### src/rtl/decode_cycle.sv
// decode_cycle: ID stage with register file, control/immediate decode and ID/EX register.
// Define ILLEGAL_INSTR_EN to flag unknown opcodes on IllegalE.
module decode_cycle #(
    parameter int PC_W = 9,
    parameter int XLEN = 32
) (
    input  logic            clk,
    input  logic            rst,
    input  logic [XLEN-1:0] InstrD,
    input  logic [PC_W-1:0] PCD,
    input  logic [PC_W-1:0] PCPlus4D,
    input  logic            FlushE,
    input  logic            RegWriteW,
    input  logic [4:0]      RdW,
    input  logic [XLEN-1:0] ResultW,
    output logic [4:0]      Rs1D,
    output logic [4:0]      Rs2D,
    output logic            RegWriteE,
    output logic            MemWriteE,
    output logic            JumpE,
    output logic            BranchE,
    output logic            ALUSrcE,
    output logic [1:0]      ResultSrcE,
    output logic [2:0]      ALUControlE,
    output logic [XLEN-1:0] RD1E,
    output logic [XLEN-1:0] RD2E,
    output logic [XLEN-1:0] ImmExtE,
    output logic [PC_W-1:0] PCE,
    output logic [PC_W-1:0] PCPlus4E,
    output logic [4:0]      Rs1E,
    output logic [4:0]      Rs2E,
    output logic [4:0]      RdE,
    output logic            IllegalE
);
    typedef struct packed {
        logic            reg_write;
        logic            mem_write;
        logic            jump;
        logic            branch;
        logic            alu_src;
        logic [1:0]      result_src;
        logic [2:0]      alu_control;
        logic [XLEN-1:0] rd1;
        logic [XLEN-1:0] rd2;
        logic [XLEN-1:0] imm;
        logic [PC_W-1:0] pc;
        logic [PC_W-1:0] pc4;
        logic [4:0]      rs1;
        logic [4:0]      rs2;
        logic [4:0]      rd;
        logic            illegal;
    } idex_t;

    logic [XLEN-1:0] r_rf [32];
    idex_t           r_idex;
    idex_t           w_idex;
    logic [6:0]      w_op;
    logic [2:0]      w_f3;
    logic            w_reg_write, w_mem_write, w_jump, w_branch, w_alu_src, w_known;
    logic [1:0]      w_result_src, w_imm_src, w_alu_op;
    logic [2:0]      w_alu_control;
    logic            w_sub, w_illegal;
    logic [XLEN-1:0] w_imm, w_rd1, w_rd2;

    assign w_op = InstrD[6:0];
    assign w_f3 = InstrD[14:12];
    assign Rs1D = InstrD[19:15];
    assign Rs2D = InstrD[24:20];

    always_comb begin
        w_reg_write  = 1'b0;
        w_mem_write  = 1'b0;
        w_jump       = 1'b0;
        w_branch     = 1'b0;
        w_alu_src    = 1'b0;
        w_result_src = 2'b00;
        w_imm_src    = 2'b00;
        w_alu_op     = 2'b00;
        w_known      = 1'b1;
        case (w_op)
            7'b0000011: begin w_reg_write = 1'b1; w_alu_src = 1'b1; w_result_src = 2'b01; end
            7'b0100011: begin w_mem_write = 1'b1; w_alu_src = 1'b1; w_imm_src = 2'b01; end
            7'b0110011: begin w_reg_write = 1'b1; w_alu_op = 2'b10; end
            7'b0010011: begin w_reg_write = 1'b1; w_alu_src = 1'b1; w_alu_op = 2'b10; end
            7'b1100011: begin w_branch = 1'b1; w_imm_src = 2'b10; w_alu_op = 2'b01; end
            7'b1101111: begin w_reg_write = 1'b1; w_jump = 1'b1; w_imm_src = 2'b11; w_result_src = 2'b10; end
            default:    w_known = 1'b0;
        endcase
    end

    // Only register-register add/sub is split by funct7; I-type bit 30 is immediate data.
    assign w_sub = (w_op == 7'b0110011) && InstrD[30];
    assign w_alu_control = (w_alu_op == 2'b01) ? 3'b001 :
                           (w_alu_op != 2'b10) ? 3'b000 :
                           (w_f3 == 3'b000)    ? {2'b00, w_sub} :
                           (w_f3 == 3'b010)    ? 3'b101 :
                           (w_f3 == 3'b110)    ? 3'b011 :
                           (w_f3 == 3'b111)    ? 3'b010 : 3'b000;

    assign w_imm = !w_known            ? '0 :
                   (w_imm_src == 2'b00) ? {{(XLEN-12){InstrD[31]}}, InstrD[31:20]} :
                   (w_imm_src == 2'b01) ? {{(XLEN-12){InstrD[31]}}, InstrD[31:25], InstrD[11:7]} :
                   (w_imm_src == 2'b10) ? {{(XLEN-12){InstrD[31]}}, InstrD[7], InstrD[30:25], InstrD[11:8], 1'b0} :
                                          {{(XLEN-20){InstrD[31]}}, InstrD[19:12], InstrD[20], InstrD[30:21], 1'b0};

    // Writeback bypass so a same-cycle W write is seen without an extra stall.
    assign w_rd1 = (RegWriteW && RdW != 5'd0 && RdW == Rs1D) ? ResultW : r_rf[Rs1D];
    assign w_rd2 = (RegWriteW && RdW != 5'd0 && RdW == Rs2D) ? ResultW : r_rf[Rs2D];

`ifdef ILLEGAL_INSTR_EN
    assign w_illegal = !w_known;
`else
    assign w_illegal = 1'b0;
`endif

    assign w_idex = '{reg_write: w_reg_write, mem_write: w_mem_write, jump: w_jump,
                      branch: w_branch, alu_src: w_alu_src, result_src: w_result_src,
                      alu_control: w_alu_control, rd1: w_rd1, rd2: w_rd2, imm: w_imm,
                      pc: PCD, pc4: PCPlus4D, rs1: Rs1D, rs2: Rs2D, rd: InstrD[11:7],
                      illegal: w_illegal};

    always_ff @(posedge clk or negedge rst) begin
        if (!rst)
            for (int i = 0; i < 32; i++) r_rf[i] <= '0;
        else if (RegWriteW && RdW != 5'd0)
            r_rf[RdW] <= ResultW;
    end

    always_ff @(posedge clk or negedge rst) begin
        if (!rst)        r_idex <= '0;
        else if (FlushE) r_idex <= '0;
        else             r_idex <= w_idex;
    end

    assign RegWriteE   = r_idex.reg_write;
    assign MemWriteE   = r_idex.mem_write;
    assign JumpE       = r_idex.jump;
    assign BranchE     = r_idex.branch;
    assign ALUSrcE     = r_idex.alu_src;
    assign ResultSrcE  = r_idex.result_src;
    assign ALUControlE = r_idex.alu_control;
    assign RD1E        = r_idex.rd1;
    assign RD2E        = r_idex.rd2;
    assign ImmExtE     = r_idex.imm;
    assign PCE         = r_idex.pc;
    assign PCPlus4E    = r_idex.pc4;
    assign Rs1E        = r_idex.rs1;
    assign Rs2E        = r_idex.rs2;
    assign RdE         = r_idex.rd;
    assign IllegalE    = r_idex.illegal;
endmodule

### config.mk
export PLATFORM = ihp-sg13g2
export DESIGN_NAME = decode_cycle
export DESIGN_NICKNAME = d
export VERILOG_FILES = /design/src/rtl/decode_cycle.sv
export SDC_FILE = /design/constraint.sdc
export NUM_CORES = 2
export LEC_CHECK = 0
export BUFFER_PORTS_ARGS = -buffer_cell sg13g2_buf_2
export CAP_MARGIN = 30
export CORE_ASPECT_RATIO = 0.7
export CORE_MARGIN = 24
export CORE_UTILIZATION = 60
export CTS_CLUSTER_SIZE = 4
export DETAILED_ROUTE_END_ITERATION = 7
export GPL_ROUTABILITY_DRIVEN = 0
export PLACE_DENSITY = 0.8
export SLEW_MARGIN = 0
export SYNTH_ARGS = -nofsm -noshare
export SYNTH_HDL_FRONTEND = slang
export SYNTH_SLANG_ARGS = --single-unit
export TNS_END_PERCENT = 100
### constraint.sdc
create_clock -name clk -period 2 [get_ports clk]
set_input_delay 0.3 -clock clk [delete_from_list [all_inputs] [get_ports clk]]
set_output_delay 0.3 -clock clk [all_outputs]
set_load 0.1 [all_outputs]
**After elaboration in Yosys (flattened, before gate mapping)**

Index checks and enable logic that the tools add are counted.

- Register bits after elaboration: 1164
- Input port bits: 91
- Output and inout bits: 150
- Word-level logic and storage cells: 113

- Magnitude comparators: 4
- Equality and inequality tests: 15
- Muxes and demuxes: 31
- Bitwise gates (word level): 3
- Reduce and logical (&&, ||, !) cells: 12

Operators by type and width:

| cell | number |
|---|---|
| $bwmux 1024 | 1 |
| $bmux 32 s5 | 2 |
| $mux 32 | 8 |
| $demux 32 s5 | 1 |
| $mux 140 | 1 |
| $mux 20 | 3 |
| $ge 6x6->1 const B | 3 |
| $not 5->6 | 3 |
| $eq 7x6->1 const B | 2 |
| $eq 7x7->1 const B | 2 |
| $mux 3 | 4 |
| $eq 5x5->1 | 2 |
| $pmux 2 s2 | 2 |
| $eq 7x2->1 const B | 1 |
| $eq 7x5->1 const B | 1 |
| $eq 3x3->1 const B | 2 |
| $lt 6x1->1 const B | 1 |
| $mux 1 | 6 |
| $pmux 2 s3 | 1 |
| $reduce_or 6->1 | 1 |
| $logic_and 1x1->1 | 5 |
| $reduce_bool 5->1 | 1 |
| $eq 2x1->1 const B | 2 |
| $mux 2 | 2 |
| 8 further kinds | 8 |

**Longest topological paths before layout**

- Depth after elaboration: 8
- Mapped depth: 11
- Gate-level depth less buffers: 6

**Worst setup path after synthesis**

Ideal clock, no wire load.

- Path type: in2reg
- Start: in InstrD[22]
- End: reg r_idex, in the netlist RD2E[7]
- Setup time: 122 ps
- Arrival time: 1369 ps
- Required time: 1878 ps
- Setup slack: 510 ps
- Cell stages on the path: 7
- Path buffers: 3
- Cell sequence: buf_4 -> buf_2 -> buf_2 -> mux4_1 -> mux4_1 -> a22oi_1 -> nand2_1

- Cells in the longest elaborated chain, start to end: 6
- Elaborated cells between the ends (all ways): 8
- Those cells by class: eq/ne (1); mux (5); bitwise (1); reduce/logical (1)

RTL lines:

| item | RTL line | RTL |
|---|---|---|
| start: declaration | 9 | `input logic [XLEN-1:0] InstrD,` |
| $not 5->6 (implied by the code) | 108 | `assign w_rd2 = (RegWriteW && RdW != 5'd0 && RdW == Rs2D) ? ResultW : r_rf[Rs2D];` |
| $bmux 32 s5 | 108 |  |
| $mux 32 (implied by the code) (2 in series) | 108 |  |
| $mux 32 * | 108 |  |
| $mux 140 * | 131 | `else if (FlushE) r_idex <= '0;` |
| end signal: assignment | 132 | `else r_idex <= w_idex;` |
| end: declaration | 55 | `idex_t r_idex;` |

Every way passes the cells marked *; elsewhere a longest branch is shown, timed or not. The select of a mux whose other input is x is not followed.
A chain may end at the register's enable or synchronous reset.

**Worst setup path in the final report**

- Start: in InstrD[17]
- End: reg r_idex, in the netlist RD1E[26]

- Cells in the longest elaborated chain, start to end: 6
- Elaborated cells between the ends (all ways): 8
- Those cells by class: eq/ne (1); mux (5); bitwise (1); reduce/logical (1)

RTL lines:

| item | RTL line | RTL |
|---|---|---|
| $not 5->6 (implied by the code) | 107 | `assign w_rd1 = (RegWriteW && RdW != 5'd0 && RdW == Rs1D) ? ResultW : r_rf[Rs1D];` |
| $bmux 32 s5 | 107 |  |
| $mux 32 (implied by the code) (2 in series) | 107 |  |
| $mux 32 * | 107 |  |
| $mux 140 * | 131 |  |

Marks and branches as above.

==> run metrics <==
status=complete, but fails checks; failing checks=fanout limit; largest net degree at the start of global routing=17; Crit Path Class=input port to register; Synth Flop Type=dfrbpq_1; share of layout cells above drive strength 1=20.2%; Seq cells post-synth=about 1100; first-pass GRT wire length=423 mm; CTS Sinks=roughly 1100; Syn Nets=4229; TAP cells=0; hold slack=around 100 ps; worst path arrival time=2060 ps; max-cap violations=0; grt Metal3 use=about 29%; Final HPWL DP=about 210 mm; crit path from=InstrD[17]; Tmin final=1770 ps; Post-Route WL=between 300 and 400 mm; Syn Inst Count=about 4100; Std-Cell Rows=92; placed cells=4842; Cell Pwr Density=approximately 660 nW/um^2; CP endpoint kind=register; Cell Chain, Critical Path=buf_2 -> buf_2 -> buf_4 -> buf_2 -> buf_2 -> mux4_1 -> a22oi_1 -> nand2b_1 -> a22oi_1 -> o21ai_1; Slew Viols, Final=0; slowest CP cell=mux4_1; combinational power share=10.3%; CTS root buf=buf_16; dpl cell area=roughly 110000 sq um; Total GRT Usage=~17%; Fin Clk Skew=between 15 and 20 ps; core area=around 170000 sq um; leakage=between 4000 and 5000 nW; TritonCTS clock tree=done; HP Class=input port to register; Crit Path Max Fanout=8; Die X=approximately 550 um; distinct cell type count after synthesis=35; Clock Path Buffers=4; fin crit share=approximately nine tenths; Clock Latency Late Sink=440 ps; cell family with most CP delay=buffers and inverters; Relative slew margins=about 80%; Worst-Margin Slew=552 ps; sequential fraction of design power=roughly 44%; hold path startpoint=ResultW[6]; switching power=approximately 17 mW; Vias=between 40000 and 50000; internal power=69.4 mW; Metal2 Use GR=about two fifths; Overall Power=about 86 mW; Die Height=399 um; Syn Std Cell Area=106000 sq um; critical path launch point type=input port; max-fanout violation count=1; WL/cell=roughly 58 um; CTS buffer count=about 360; DRC errors left=0; 1st-iter DRT viols=4169; Routed Antenna Nets=0; nets@finish=5336; total die area=219000 sq um; Port-buffer cells=roughly 240; design area=approximately 130000 sq um; leading cell type in the layout, fill and taps excluded=dfrbpq_1; clk slew on worst S/H paths=around 20 ps; vias in the first global route=approximately 45000; Yosys warnings=1; Finished Layout Cells=about 5300; part of the power in the clock network=45.6%; GR peak layer=Metal2; RSZ-0062 raised after global routing=no; Final Hold Viols=0; WP buf/inv=5; worst vdd ir=14.3 mV; routing usage on Metal4=1.90%; via/cell ratio=around 8.5; most frequent cell on the critical path=buf_2; H-Tree Depth=6; switch share=between 10% and 20%; syn avg cell area=25.5 sq um; Antenna diodes=0; most frequent cells in the layout=dfrbpq_1, mux2_1, buf_1; 1st-pass router iterations=5; Worst EP required=~2300 ps; gr ovfl total=0; endpoints failing setup=0; initial antenna violation count=2; Area growth syn-to-layout=24.3%; FF-to-FF Start=r_rf[694]$_DFFE_PN0P_; Layout fillers=between 5000 and 6000; setup TNS=0 ps; max incr delay on CP=300 ps; Initial Utilization=between 60% and 70%; setup bufs post-CTS=0; f_max=0.564 GHz; post-synthesis sequential area ratio=51.9%; Boundary Pins=241
[synth_stat cells, types with 5 or more instances]
cell type | number | area, sq um
and2_1 | 16 | 145
a21oi_1 | 43 | 390
a21o_1 | 5 | 63.5
a221oi_1 | 66 | 958
o21ai_1 | 47 | 426
mux2_1 | 1069 | 19400
dfrbpq_1 | 1119 | 54800
nor2b_1 | 72 | 653
buf_4 | 58 | 842
buf_8 | 19 | 448
nand2_1 | 157 | 1140
nor2_1 | 158 | 1150
nor4_1 | 22 | 240
nand2b_1 | 55 | 499
or3_1 | 11 | 140
buf_1 | 223 | 1620
buf_2 | 231 | 2100
inv_1 | 18 | 98.0
a22oi_1 | 174 | 1890
nor3_1 | 64 | 581
nand3_1 | 17 | 154
or2_1 | 7 | 63.5
mux4_1 | 458 | 17500
xnor2_1 | 8 | 116
[kinds of logic (layout without fill, tap and decap cells)]
| family | Yosys count | count (layout) | share of synthesized area, % |
|---|---|---|---|
| AO/OA/AOI/OAI | 335 | 335 | 3.53 |
| XOR/XNOR | 10 | 10 | 0.137 |
| buffers and inverters | 549 | 1695 | 4.83 |
| flip-flops | 1119 | 1119 | 51.9 |
| multiplexers | 1527 | 1527 | 34.9 |
| other | 1 | 1 | 0.00687 |
| AND/OR/NAND/NOR | 597 | 597 | 4.74 |
[timing repair]
| action | CTS | global route |
|---|---|---|
| endpoints found under the hold margin | 45 | 1 |
| hold buffers | 39 | 1 |
| resized for setup | 0 | 0 |
[layer usage]
layer,share of wire (%),wire (um)
Metal4,8.1,24700
Metal3,47,142000
Metal5,0.90,2750
Metal2,44,135000
[stage by stage]
step,utilization (%),setup WS [ps]
floorplan,-,510
detailed placement,64.6,-60.8
finish,75.4,228
CTS,75.4,288
global placement,64.6,-73.7
global route,75.4,238
[power by group through the flow]
| stage | clock [mW] | combinational, mW | sequential [mW] |
|---|---|---|---|
| after detailed placement | 0 | 8.39 | 37.9 |
| after CTS | 39.1 | 8.69 | 37.9 |
| after floorplan | 0 | 5.68 | 37.6 |
| after global routing | 40.1 | 9.24 | 38.2 |
| after global placement | 0 | 8.26 | 37.8 |
| final | 39.4 | 8.89 | 38.0 |
[worst reg2reg max path, delay by kind of cell (launching register included)]
family             cells  stage delay (ps)
AOI/OAI and AO/OA      1              250
and+or+nand+nor        3              500
DFF                    1              210
muxes                  1              220
[area by class of cell]
type | count | area [sq um] | area share, %
Clock inverter | 1 | 5.44 | 0.00414
Clock buffer | 401 | 18200 | 13.8
Sequential cell | 1119 | 54800 | 41.7
Inverter | 18 | 98.0 | 0.0746
Tie cell | 1 | 7.26 | 0.00552
Multi-Input combinational cell | 2469 | 45700 | 34.8
Timing Repair Buffer | 1275 | 12500 | 9.52
[sequential cells by signal (all words and copies together) (netlist names), 5 cells and up]
name / count
PCPlus4E: 9
ImmExtE: 21
RD2E: 32
RD1E: 32
Rs1E: 5
Rs2E: 5
RdE: 5
PCE: 9
r_rf: 992
[final timing paths]
path                       cells past startpoint               endpoint  slack [ps]
max                                           10     RD1E[26]$_DFF_PN0_         230
min                                            3      RD2E[6]$_DFF_PN0_         100
max reg2reg                                    5     RD2E[22]$_DFF_PN0_         670
min reg2reg                                    1  r_rf[405]$_DFFE_PN0P_         330
max in group asynchronous                      4  r_rf[621]$_DFFE_PN0P_         900
min in group asynchronous                      2  r_rf[703]$_DFFE_PN0P_         460
(Power assumes the default switching activity.)
